`src/rtl/add_arbiter.sv`:
```
// add_arbiter: shares one 4-bit ripple-carry adder between two requesters.
// A round-robin grant picks one operand pair per transaction. The block then
// returns the registered sum, carry-out and requester id on one response port.
//   clk, rst_n             clock, asynchronous active-low reset
//   req0_valid/ready/a/b   requester 0 operand handshake
//   req1_valid/ready/a/b   requester 1 operand handshake
//   rsp_valid/ready        response handshake
//   rsp_id, rsp_sum, rsp_cout  registered result

// 4-bit ripple-carry adder
module add (
  input  logic [3:0] num1,
  input  logic [3:0] num2,
  output logic [3:0] out,
  output logic       cout
);
  always_comb begin
    logic c;
    c    = 1'b0;
    out  = '0;
    for (int i = 0; i < 4; i++) begin
      out[i] = num1[i] ^ num2[i] ^ c;
      c      = (num1[i] & num2[i]) | (c & (num1[i] ^ num2[i]));
    end
    cout = c;
  end
endmodule

module add_arbiter #(
  parameter logic LAST_INIT = 1'b1
) (
  input  logic       clk,
  input  logic       rst_n,
  input  logic       req0_valid,
  output logic       req0_ready,
  input  logic [3:0] req0_a,
  input  logic [3:0] req0_b,
  input  logic       req1_valid,
  output logic       req1_ready,
  input  logic [3:0] req1_a,
  input  logic [3:0] req1_b,
  output logic       rsp_valid,
  input  logic       rsp_ready,
  output logic       rsp_id,
  output logic [3:0] rsp_sum,
  output logic       rsp_cout
);
  localparam int unsigned W = 4;

  typedef enum logic {IDLE, RESP} state_t;

  state_t         state, state_d;
  logic           last, last_d;
  logic           rsp_valid_d, rsp_id_d, rsp_cout_d;
  logic [W-1:0]   rsp_sum_d;
  logic           grant;
  logic           accept;
  logic [W-1:0]   add_num1, add_num2, add_out;
  logic           add_cout;

  // Round-robin grant: a tie goes to the requester not served last
  always_comb begin
    grant = 1'b0;
    if (req0_valid && req1_valid) grant = ~last;
    else if (req1_valid)          grant = 1'b1;
  end

  // Ready is gated by rst_n so both stay low while reset is held
  assign req0_ready = rst_n && (state == IDLE) && req0_valid && !grant;
  assign req1_ready = rst_n && (state == IDLE) && req1_valid &&  grant;
  assign accept     = req0_ready || req1_ready;

  assign add_num1 = grant ? req1_a : req0_a;
  assign add_num2 = grant ? req1_b : req0_b;

  add u_add (
    .num1 (add_num1),
    .num2 (add_num2),
    .out  (add_out),
    .cout (add_cout)
  );

  // Next-state and response register update
  always_comb begin
    state_d     = state;
    last_d      = last;
    rsp_valid_d = rsp_valid;
    rsp_id_d    = rsp_id;
    rsp_sum_d   = rsp_sum;
    rsp_cout_d  = rsp_cout;
    case (state)
      IDLE: begin
        if (accept) begin
          rsp_sum_d   = add_out;
          rsp_cout_d  = add_cout;
          rsp_id_d    = grant;
          last_d      = grant;
          rsp_valid_d = 1'b1;
          state_d     = RESP;
        end
      end
      RESP: begin
        if (rsp_ready) begin
          rsp_valid_d = 1'b0;
          state_d     = IDLE;
        end
      end
      default: state_d = IDLE;
    endcase
  end

  // State and response registers
  always_ff @(posedge clk or negedge rst_n) begin
    if (!rst_n) begin
      state     <= IDLE;
      last      <= LAST_INIT;
      rsp_valid <= 1'b0;
      rsp_id    <= 1'b0;
      rsp_sum   <= '0;
      rsp_cout  <= 1'b0;
    end else begin
      state     <= state_d;
      last      <= last_d;
      rsp_valid <= rsp_valid_d;
      rsp_id    <= rsp_id_d;
      rsp_sum   <= rsp_sum_d;
      rsp_cout  <= rsp_cout_d;
    end
  end
endmodule

```
`config.mk`:
```
export PLATFORM = asap7
export DESIGN_NAME = add_arbiter
export DESIGN_NICKNAME = d
export VERILOG_FILES = /design/src/rtl/add_arbiter.sv
export SDC_FILE = /design/constraint.sdc
export NUM_CORES = 1
export LEC_CHECK = 0
export ABC_AREA = 1
export CAP_MARGIN = 20
export CORE_AREA = 1.5 1.5 6 6.2
export CORNER = TC
export CTS_CLUSTER_SIZE = 8
export DETAILED_ROUTE_END_ITERATION = 7
export DIE_AREA = 0 0 7.5 7.7
export DONT_BUFFER_PORTS = 1
export GPL_ROUTABILITY_DRIVEN = 0
export PLACE_DENSITY_LB_ADDON = 0.05
export SLEW_MARGIN = 10
export SYNTH_ARGS = -nofsm -noshare
export SYNTH_HDL_FRONTEND = slang
export SYNTH_SLANG_ARGS = --single-unit
```
`constraint.sdc`:
```
# times in ps, capacitances in fF
create_clock -name clk -period 545 [get_ports clk]
set_input_delay 54.5 -clock clk [delete_from_list [all_inputs] [get_ports clk]]
set_output_delay 54.5 -clock clk [all_outputs]
set_load 0.5 [all_outputs]
```
==> summary.txt, run 1 <==
Yosys
  • Top cell type's share of synthesized area: 36.2%
  • Mapped Area: 9.42 sq um
  • Synth Flop Type: DFFASRHQNx1
  • Synth area leaders: DFFASRHQNx1 (36%), AO21x1 (8.4%), NAND2x1 (7.4%)
  • Count of different cell masters after synthesis: 17
  • Syn. warnings: 1
  • Avg Cell Area, Syn: 0.126 sq um
  • Post-synth ARST share: 100%
  • Seq/Total Area, Yosys: 36.2%
  • Most frequent cells after synthesis: INVx1 (13), AO21x1 (9), DFFASRHQNx1 (9), NAND2x1 (8), AND2x2 (6)
  • Synth Register Bits: 9
  • Yosys top cell by area: DFFASRHQNx1
  • Most numerous cell in the Yosys netlist: INVx1
  • Post-Synthesis Cells: 75

Worst setup path
  • Crit end category: flip-flop
  • Worst R2R Start: last
  • Worst R2R Path Depth: 9
  • CP max FO: 11
  • CP arrival: 377 ps
  • Worst EP required: 568 ps
  • Critical path type: flip-flop to flip-flop
  • Reg2Reg Setup Slack: ~190 ps
  • Critical Path Source Type: flip-flop
  • R2R Path End: rsp_sum[3]

Placed design
  • DPL Wire Length: 144 um
  • Place WS: 190 ps
  • Placement Cell Area: between 10 and 15 sq um
  • Port buffer count: 0

Run status
  • Status: finished clean

Die
  • Total die area: 57.8 sq um
  • Ports: 30
  • Chip Height: 7.70 um
  • Initial core utilization: 48.6%
  • Core area: 19.4 sq um
  • Row count: 16
  • Die X: ~7.5 um

Pwr
  • Net Sw Power: 0.0000267 W
  • Sw Share: between 30% and 40%
  • Pint: 0.0000493 W
  • Clock power frac: 18.2%
  • Peak VDD IR: 0.00194 V
  • Power Dens Cells: roughly 7100 nW/um^2
  • Seq pwr share: 41.5%
  • Combinational Power Share: between 40% and 50%
  • Leak Pwr: 6.07 nW

STA
  • Final setup viols: 0
  • Setup TNS: 0 ps
  • RSZ-0062 raised after global routing: no
  • Final critical-path required period: 354 ps
  • Fmax: around 2800 MHz
  • Fin. max-slew vios: 0
  • Worst Skew: between 2 and 2.5 ps
  • Worst-margin pin slew: 84.4 ps
  • Crit share post-route: 64.9%
  • Setup ws final: 191 ps
  • Fin. Hold Viols: 0
  • Max_slew headroom: between 70% and 80%

Clock tree
  • CTS buffer count: 3
  • Clock Tree Buf Depth: 2
  • Clock slew seen by the registers of the worst setup and hold paths: 17 ps
  • CTS tree: done
  • CTS HTree Levels: 1
  • Setup bufs post-CTS: 0
  • Worst skew pair latency: 38 ps
  • Post-CTS Resized: 0
  • CTS sink count: 9
  • CTS hold repair buffers: 1
  • Root Driver: BUFx2

Run
  • Max Cap Violations: 0

Hold path
  • HP Start: rsp_ready
  • Hold crit path type: input pin to flip-flop
  • Hold worst-path end: state
  • Min-Delay Path Depth: 1

Global routing
  • Total Routing Usage GR: 3.83%
  • Vias in the first global route: 604
  • First-pass GRT wire length: 275 um
  • GRT overflow: 0
  • Pin count of the biggest net entering global routing: 13

Cells and area
  • Number of antenna diodes: 0
  • Post-route cell area: 10.8 sq um
  • Share of layout cells above drive strength 1: between 20% and 30%
  • Final-stage net count: 111
  • Area growth from synthesis to layout: 14.4%
  • Fill count: 136

Detailed routing
  • Routed vias/inst: 4.86
  • Length of the first detailed-routing pass in iterations: 2
  • Residual DRC count: 0
  • Routed wl M3: 56 um
  • DRT M2 WL: roughly 56 um
  • Detailed Route WL: between 150 and 200 um
  • Routed length per instance: 1.36 um
  • DR vias: 574
  • M4 WL post-DR: 28 um
  • Detail Route Antenna Nets: 0
  • Iter 0 DRT Violations: 37
[flip-flops by register name, indices dropped and copies added (netlist names)]
register and cells:
state 1, rsp_id 1, rsp_valid 1, rsp_cout 1
rsp_sum 4, last 1
[power groups by stage]
stage	combinational [W]	clock, W	sequential, W
after floorplan	0.0000295	0	0.0000318
after global placement	0.0000306	0	0.0000320
after detailed placement	0.0000308	0	0.0000321
after CTS	0.0000314	0.0000142	0.0000316
after global routing	0.0000330	0.0000151	0.0000320
final	0.0000306	0.0000139	0.0000316
[worst max path at each step]
stage / startpoint / end / slack, ps / depth (start not counted)
final: last / rsp_sum[3] / 191 / 9
after global routing: last / rsp_sum[3] / 169 / 9
after CTS: last / rsp_sum[3] / 189 / 9
after detailed placement: last / rsp_sum[3] / 190 / 9
after global placement: last / rsp_sum[3] / 194 / 9
after floorplan: last / rsp_sum[3] / 214 / 10
[metrics by stage]
| stage | total power (W) | hold slack [ps] | utilization [%] | cells |
|---|---|---|---|---|
| 4_1_cts | 0.0000772 | 6.91 | 55.6 | 118 |
| 6_report | 0.0000761 | 8.01 | 55.6 | 118 |
| 5_1_grt | 0.0000801 | 5.35 | 55.6 | 118 |
| 2_1_floorplan | 0.0000613 | 27.8 | - | 83 |
| 3_3_place_gp | 0.0000626 | 28.8 | 53.8 | 113 |
| 3_5_place_dp | 0.0000629 | 28.7 | 53.8 | 113 |
[logic make-up after synthesis]
logic type               after synthesis  share of synthesized area (%)
adder cells (fa/ha/maj)                3                           6.50
other                                  1                          0.464
AND/OR/NAND/NOR                       23                           23.8
AO/OA/AOI/OAI                         20                           21.4
buffers and inverters                 19                           11.6
flip-flops                             9                           36.2
[final cells by class]
class	count	area, sq um	area share [%]
multi-input cells	46	4.87	45.2
flip-flops and latches	9	3.41	31.7
well taps	32	0.933	8.66
inverters	17	0.802	7.44
tie cells	9	0.394	3.65
clock buffers	4	0.292	2.71
repair buffers	1	0.0729	0.677
[layer usage]
metal / global-route usage, % / part of all wire, % / up-vias
M2: 6.88 / 35 / 289
M7: 0 / 0 / -
M6: 0 / 0 / 0
M5: 3.53 / 12 / 0
M3: 5.81 / 35 / 39
M4: 3.18 / 17 / 14
M1: - / - / 232
[critical path, stage by stage (launching register included)]
cell and delay (ps):
DFFASRHQNx1 68, OAI21x1 50, NAND2x1 25, NAND2x2 23, NOR2x1 20, FAx1 24, INVx1 18, FAx1 33
FAx1 46, OA21x2 29
[layout by cell type, fill, tap and decap left out, types with 2 or more instances in the layout]
master        n
OA21x2        3
FAx1          3
NAND2x2       2
AO21x1        9
AND2x4        2
AND2x2        6
DFFASRHQNx1   9
BUFx2         5
INVx1        13
OAI21x1       4
NOR2x1        4
INVx2         4
TIEHIx1       9
AOI21x1       3
NAND2x1       8
(Power assumes the default switching activity.)
==> run 2: changes to the inputs <==
Clock period 545 ps to 285 ps, I/O delays scaled along.
==> summary.txt, run 2 (same netlist as run 1, synthesis figures left out) <==
Worst setup path
  • Crit end category: flip-flop (unchanged)
  • Worst EP required: 306 ps (was 568 ps)
  • CP max FO: 6 (was 11)
  • Critical path buffers and inverters: 1 (unchanged)
  • Crit-path max cell delay: 71 ps (was 68 ps)
  • CP dominant cell by count: FAx1 (unchanged)
  • R2R Path End: rsp_sum[3] (unchanged)
  • Crit path max-delay cell type: DFFASRHQNx1 (unchanged)
  • Critical path depth: 9 (unchanged)
  • Reg2Reg Setup Slack: -37 ps (was 191 ps)
  • Critical Path Source Type: flip-flop (unchanged)
  • CP delay by family, top: adder cells (unchanged)
  • CP arrival: 343 ps (was 377 ps)
  • Worst R2R Start: last (unchanged)
  • Worst setup path endpoint: rsp_sum[3] (unchanged)
  • Critical path type: flip-flop to flip-flop (unchanged)
  • Worst R2R Path Depth: 9 (unchanged)
  • CP startpoint: last (unchanged)
  • Crit-path cells: OAI21x1 > NAND2x1 > NAND2x2 > NOR2x1 > FAx1 > INVx1 > FAx1 > FAx1 > OA21x2 (unchanged)

Pwr
  • Leak Pwr: 7.39 nW (was 6.07 nW)
  • Pwr Total: 0.000166 W (was 0.0000761 W)
  • Peak VDD IR: 0.00362 V (was 0.00194 V)
  • Power Dens Cells: 14000 nW/um^2 (was 7060 nW/um^2)

Detailed routing
  • Detailed Route WL: 174 um (was 161 um)
  • Routed length per instance: 1.34 um (was 1.36 um)
  • Residual DRC count: 0 (unchanged)
  • Detail Route Antenna Nets: 0 (unchanged)
  • DR vias: 631 (was 574)
  • Iter 0 DRT Violations: 5 (was 37)
  • Routed vias/inst: 4.85 (was 4.86)
  • Length of the first detailed-routing pass in iterations: 2 (unchanged)

Placed design
  • DPL Wire Length: 152 um (was 144 um)
  • Place WS: -37.2 ps (was 190 ps)
  • Port buffer count: 0 (unchanged)
  • Placement Cell Area: 10.9 sq um (was 10.4 sq um)

STA
  • Final critical-path required period: 322 ps (was 354 ps)
  • Fin. max-slew vios: 0 (unchanged)
  • Fin. Hold Viols: 0 (unchanged)
  • Final setup viols: 3 (was 0)
  • Setup TNS: -62.0 ps (was 0 ps)
  • Worst-margin pin slew: 55.5 ps (was 84.4 ps)
  • Worst Skew: 3.38 ps (was 2.14 ps)
  • RSZ-0062 raised after global routing: yes (was no)
  • Crit share post-route: 113% (was 64.9%)
  • Fmax: 3110 MHz (was 2830 MHz)
  • Fin Hold WS: 12.3 ps (was 8.01 ps)
  • Max_slew headroom: 82.7% (was 73.6%)
  • Setup ws final: -37.0 ps (was 191 ps)

Die
  • Core area: 19.4 sq um (unchanged)
  • Die X: 7.50 um (unchanged)
  • Initial core utilization: 48.6% (unchanged)
  • Ports: 30 (unchanged)
  • Row count: 16 (unchanged)
  • Total die area: 57.8 sq um (unchanged)
  • Chip Height: 7.70 um (unchanged)

Clock tree
  • CTS sink count: 9 (unchanged)
  • Post-CTS Resized: 0 (unchanged)
  • Clock Tree Buf Depth: 2 (unchanged)
  • Worst skew pair latency: 39 ps (was 38 ps)
  • CTS tree: done (unchanged)
  • Root Driver: BUFx2 (unchanged)
  • CTS buffer count: 3 (unchanged)
  • Clock slew seen by the registers of the worst setup and hold paths: 20 ps (was 17 ps)
  • CTS HTree Levels: 1 (unchanged)

Cells and area
  • Number of antenna diodes: 0 (unchanged)
  • Final-stage net count: 123 (was 111)
  • Commonest cells after routing, fill and taps aside: INVx1 (13), AO21x1 (9), BUFx2 (9), DFFASRHQNx1 (9), TIEHIx1 (9) (was INVx1 (13), AO21x1 (9), DFFASRHQNx1 (9), TIEHIx1 (9), NAND2x1 (8))
  • Register with the most flip-flops: rsp_sum (unchanged)
  • Most common cell after layout, fill and taps aside: INVx1 (unchanged)
  • Share of layout cells above drive strength 1: 35.7% (was 26.7%)
  • Storage element area: 3.41 sq um (unchanged)
  • Post-route cell area: 11.9 sq um (was 10.8 sq um)
  • Area of the multi-input gates: 4.87 sq um (unchanged)
  • Max reg flops: 4 (unchanged)
  • Area growth from synthesis to layout: 26.2% (was 14.4%)
  • Fill count: 124 (was 136)

Global routing
  • First-pass GRT wire length: 295 um (was 275 um)
  • GRT overflow: 0 (unchanged)
  • Pin count of the biggest net entering global routing: 13 (unchanged)
  • Vias in the first global route: 647 (was 604)
  • Total Routing Usage GR: 4.07% (was 3.83%)

Run status
  • Failing checks: setup timing
  • Status: finished, violations left (was finished clean)

Run
  • Max Cap Violations: 0 (unchanged)

Hold path
  • Hold crit path type: input pin to asynchronous set/reset pin (was input pin to flip-flop)
[run 2: per-stage QoR]
| step | instances | utilization [%] |
|---|---|---|
| after floorplan | 83 | - |
| after global placement | 119 | 56.5 |
| after detailed placement | 119 | 56.5 |
| after CTS | 130 | 61.4 |
| after global routing | 130 | 61.4 |
| final | 130 | 61.4 |
[run 2: routing by layer]
metal	GRT usage [%]	vias to the layer above	wire (um)
M1	-	256	-
M2	7.56	326	62
M3	6.52	36	66
M4	3.46	13	30
M5	2.87	0	15
M6	0	0	0
M7	0	-	0
[run 2: worst min-delay path by stage]
| stage | start | to |
|---|---|---|
| 2_1_floorplan | rst_n | last |
| 3_3_place_gp | rst_n | last |
| 3_5_place_dp | rst_n | last |
| 4_1_cts | rst_n | rsp_sum[1] |
| 5_1_grt | req0_valid | rsp_valid |
| 6_report | rst_n | rsp_sum[1] |
[run 2: repair_timing]
item / in CTS / in global routing
endpoints found under the setup margin: 3 / 3
setup buffers: 1 / 1
hold buffers: 6 / 0
endpoints found under the hold margin: 11 / 0
pin swaps: 2 / 5
[run 2: layout make-up]
type | instances | area share [%]
multi-input cells | 46 | 41.0
inverters | 17 | 6.75
flip-flops and latches | 9 | 28.7
repair buffers | 13 | 8.83
well taps | 32 | 7.85
tie cells | 9 | 3.31
clock buffers | 4 | 3.56
[run 2: power breakdown]
part	internal (W)	switching (W)
Combinational	0.0000320	0.0000343
Clock	0.0000254	0.0000138
Sequential	0.0000536	0.00000680
Total	0.000111	0.0000549
[run 2: worst register-to-register path, delay by kind of cell, from the launching register on]
family / cells / stage delay [ps]
buf+inv: 1 / 17
fa+ha+maj: 3 / 99
simple gates: 3 / 54
compound gates: 2 / 63
flops: 1 / 71
==> run 3: changes to the inputs <==
Settings changed: ABC_AREA 1 to default.
==> summary.txt, run 3 <==
Yosys
  • Yosys top cell by area: DFFASRHQNx1 (unchanged)
  • Compound-Gate Fraction of Synth Area: 21.4% (about the same)
  • Synth Flop Type: DFFASRHQNx1 (unchanged)
  • Synth area leaders: DFFASRHQNx1 (37%), AO21x1 (7.5%), FAx1 (6.6%) (was DFFASRHQNx1 (36%), AO21x1 (8.4%), NAND2x1 (7.4%))
  • Count of different cell masters after synthesis: 20 (was 17)
  • Simple-gate portion of the synthesized area: 21.2% (was 23.8%)
  • Largest family of logic cells by synthesized area: compound AO/OA/AOI/OAI gates (was simple AND/OR/NAND/NOR gates)
  • Synth Register Bits: 9 (unchanged)
  • Post-synthesis adder-cell area fraction: 6.56% (was 6.50%)
  • Mapped Area: 9.33 sq um (was 9.42 sq um)
  • Post-Synthesis Cells: 69 (was 75)
  • Seq/Total Area, Yosys: 36.6% (was 36.2%)
  • Post-synth ARST share: 100% (unchanged)
  • Most numerous cell in the Yosys netlist: INVx1 (unchanged)
  • Syn. warnings: 1 (unchanged)
  • Avg Cell Area, Syn: 0.135 sq um (was 0.126 sq um)
  • Area share of xor/xnor cells in the synthesized design: 3.44% (was 0%)
  • Most frequent cells after synthesis: INVx1 (10), DFFASRHQNx1 (9), AO21x1 (8), AND2x2 (6) (was INVx1 (13), AO21x1 (9), DFFASRHQNx1 (9), NAND2x1 (8), AND2x2 (6))
  • Top cell type's share of synthesized area: 36.6% (was 36.2%)

Detailed routing
  • Detailed Route WL: 181 um (was 174 um)
  • M4 WL post-DR: 28 um (was 30 um)
  • Detail Route Antenna Nets: 0 (unchanged)
  • Routed wl M3: 71 um (was 66 um)
  • Residual DRC count: 0 (unchanged)
  • DRT M2 WL: 60 um (was 62 um)
  • DR vias: 633 (was 631)
  • Length of the first detailed-routing pass in iterations: 2 (unchanged)
  • Routed vias/inst: 5.28 (was 4.85)
  • Iter 0 DRT Violations: 6 (was 5)
  • Routed length per instance: 1.51 um (was 1.34 um)

Cells and area
  • Number of antenna diodes: 0 (unchanged)
  • Most common cell after layout, fill and taps aside: INVx1 (unchanged)
  • Commonest cells after routing, fill and taps aside: INVx1 (10), BUFx2 (9), DFFASRHQNx1 (9), TIEHIx1 (9), AO21x1 (8) (was INVx1 (13), AO21x1 (9), BUFx2 (9), DFFASRHQNx1 (9), TIEHIx1 (9))
  • Register with the most flip-flops: rsp_sum (unchanged)
  • Final-stage net count: 113 (was 123)
  • Area growth from synthesis to layout: 20.8% (was 26.2%)
  • Share of layout cells above drive strength 1: 40.9% (was 35.7%)
  • Max reg flops: 4 (unchanged)
  • Final non-filler cell total: 120 (was 130)

STA
  • RSZ-0062 raised after global routing: yes (unchanged)
  • Setup ws final: -63.7 ps (was -37.0 ps)
  • Crit share post-route: 122% (was 113%)
  • Fin. max-slew vios: 0 (unchanged)
  • Worst-margin pin slew: 51.6 ps (was 55.5 ps)
  • Fmax: 2870 MHz (was 3110 MHz)
  • Fin. Hold Viols: 0 (unchanged)
  • Final critical-path required period: 349 ps (was 322 ps)
  • Worst Skew: 2.51 ps (was 3.38 ps)
  • Max_slew headroom: 83.9% (was 82.7%)
  • Final setup viols: 3 (unchanged)

Worst setup path
  • CP delay by family, top: adder cells (unchanged)
  • Crit-path max cell delay: 73 ps (was 71 ps)
  • Crit-path cells: OA21x2 > AND2x4 > AO21x1 > FAx1 > INVx1 > FAx1 > FAx1 > AND2x4 > AO21x2 (was OAI21x1 > NAND2x1 > NAND2x2 > NOR2x1 > FAx1 > INVx1 > FAx1 > FAx1 > OA21x2)
  • Worst EP required: 318 ps (was 306 ps)
  • Critical Path Source Type: flip-flop (unchanged)
  • CP dominant cell by count: FAx1 (unchanged)
  • Critical path type: flip-flop to flip-flop (unchanged)
  • Critical path buffers and inverters: 1 (unchanged)
  • Crit path max-delay cell type: DFFASRHQNx1 (unchanged)
  • CP arrival: 381 ps (was 343 ps)
  • CP max FO: 5 (was 6)
  • Crit end category: flip-flop (unchanged)

Global routing
  • First-pass GRT wire length: 309 um (was 295 um)
  • Vias in the first global route: 682 (was 647)
  • Total Routing Usage GR: 4.30% (was 4.07%)
  • Pin count of the biggest net entering global routing: 11 (was 13)
  • GRT overflow: 0 (unchanged)

Placed design
  • DPL Wire Length: 155 um (was 152 um)
  • Place WS: -64.0 ps (was -37.2 ps)
  • Placed insts: 110 (was 119)
  • Port buffer count: 0 (unchanged)

Hold path
  • Hold crit path type: input pin to flip-flop (was input pin to asynchronous set/reset pin)

Run status
  • Status: finished, violations left (unchanged)
  • Failing checks: setup timing (unchanged)

Clock tree
  • CTS sink count: 9 (unchanged)
  • Post-CTS Resized: 0 (unchanged)
  • CTS tree: done (unchanged)
  • CTS buffer count: 3 (unchanged)
  • Worst skew pair latency: 38 ps (was 39 ps)
  • Clock Tree Buf Depth: 2 (unchanged)
  • Clock slew seen by the registers of the worst setup and hold paths: 18 ps (was 20 ps)
  • CTS HTree Levels: 1 (unchanged)
  • Root Driver: BUFx2 (unchanged)

Die
  • Row count: 16 (unchanged)
  • Total die area: 57.8 sq um (unchanged)
  • Ports: 30 (unchanged)
  • Core area: 19.4 sq um (unchanged)
  • Chip Height: 7.70 um (unchanged)
  • Initial core utilization: 48.2% (was 48.6%)
  • Die X: 7.50 um (unchanged)

Pwr
  • Power Dens Cells: 13000 nW/um^2 (was 14000 nW/um^2)
  • Leak Pwr: 7.38 nW (was 7.39 nW)
  • Pwr Total: 0.000146 W (was 0.000166 W)
  • Peak VDD IR: 0.00384 V (was 0.00362 V)

Run
  • Max Cap Violations: 0 (unchanged)
-- run 3: cell types whose count changed after synthesis, sizes merged --
cell,previous run,this run
NAND2,10,4
AOI21,3,2
AO21,10,11
NOR2,4,2
OA21,3,4
OR2,0,1
AND2,8,10
OAI21,4,2
AND3,1,3
XOR2,0,2
OA211,0,1
INV,17,12
-- run 3: per-layer routing --
| metal | vias up | part of all wire [%] | global-route usage, % |
|---|---|---|---|
| M6 | 0 | 0 | 0 |
| M5 | 0 | 11 | 3.83 |
| M3 | 46 | 39 | 6.96 |
| M2 | 333 | 33 | 7.50 |
| M4 | 16 | 15 | 3.39 |
| M7 | - | 0 | 0 |
| M1 | 238 | - | - |
-- run 3: cell families (layout without fill, tap and decap cells) --
group / after synthesis / in the layout
AO/OA/AOI/OAI: 20 / 20
AND/OR/NAND/NOR: 20 / 20
buffers and inverters: 14 / 25
flip-flops: 9 / 9
adder cells (fa/ha/maj): 3 / 3
XOR/XNOR: 2 / 2
other: 1 / 9
-- run 3: worst paths after layout --
path / startpoint / end / slack (ps) / cells past startpoint
setup reg to reg: last / rsp_sum[3] / -64 / 9
hold / removal: req0_valid / last / 5 / 2
hold reg to reg: rsp_valid / rsp_valid / 72 / 2
min in group asynchronous: rst_n / state / 17 / 3
max in group asynchronous: rst_n / last / 235 / 3
setup / recovery: last / rsp_sum[3] / -64 / 9
-- run 3: metrics by stage --
stage	setup TNS (ps)	hold WS, ps	utilization, %	cell area, sq um
floorplan	-121	1.83	-	9.74
global placement	-114	3.46	54.4	10.5
detailed placement	-123	3.55	54.4	10.5
CTS	-132	0.951	57.8	11.2
global route	-169	1.75	58.2	11.3
finish	-127	4.74	58.2	11.3
-- run 3: repair_timing --
action | 4_1_cts | 5_1_grt
setup endpoints to repair | 3 | 4
setup buffers | 1 | 0
endpoints found under the hold margin | 11 | 4
pin swaps | 2 | 1
hold buffers | 4 | 1
-- run 3: layout make-up --
class / instances / area, sq um
well taps: 32 / 0.933
fillers: 121 / 8.09
repair buffers: 9 / 0.714
flip-flops and latches: 9 / 3.41
clock buffers: 4 / 0.292
tie cells: 9 / 0.394
inverters: 12 / 0.554
multi-input cells: 45 / 4.97
-- run 3: where the power goes --
group	internal (W)	switching, W	total [W]
sequential	0.0000513	0.00000612	0.0000574
clock	0.0000142	0.0000125	0.0000267
combinational	0.0000330	0.0000289	0.0000620
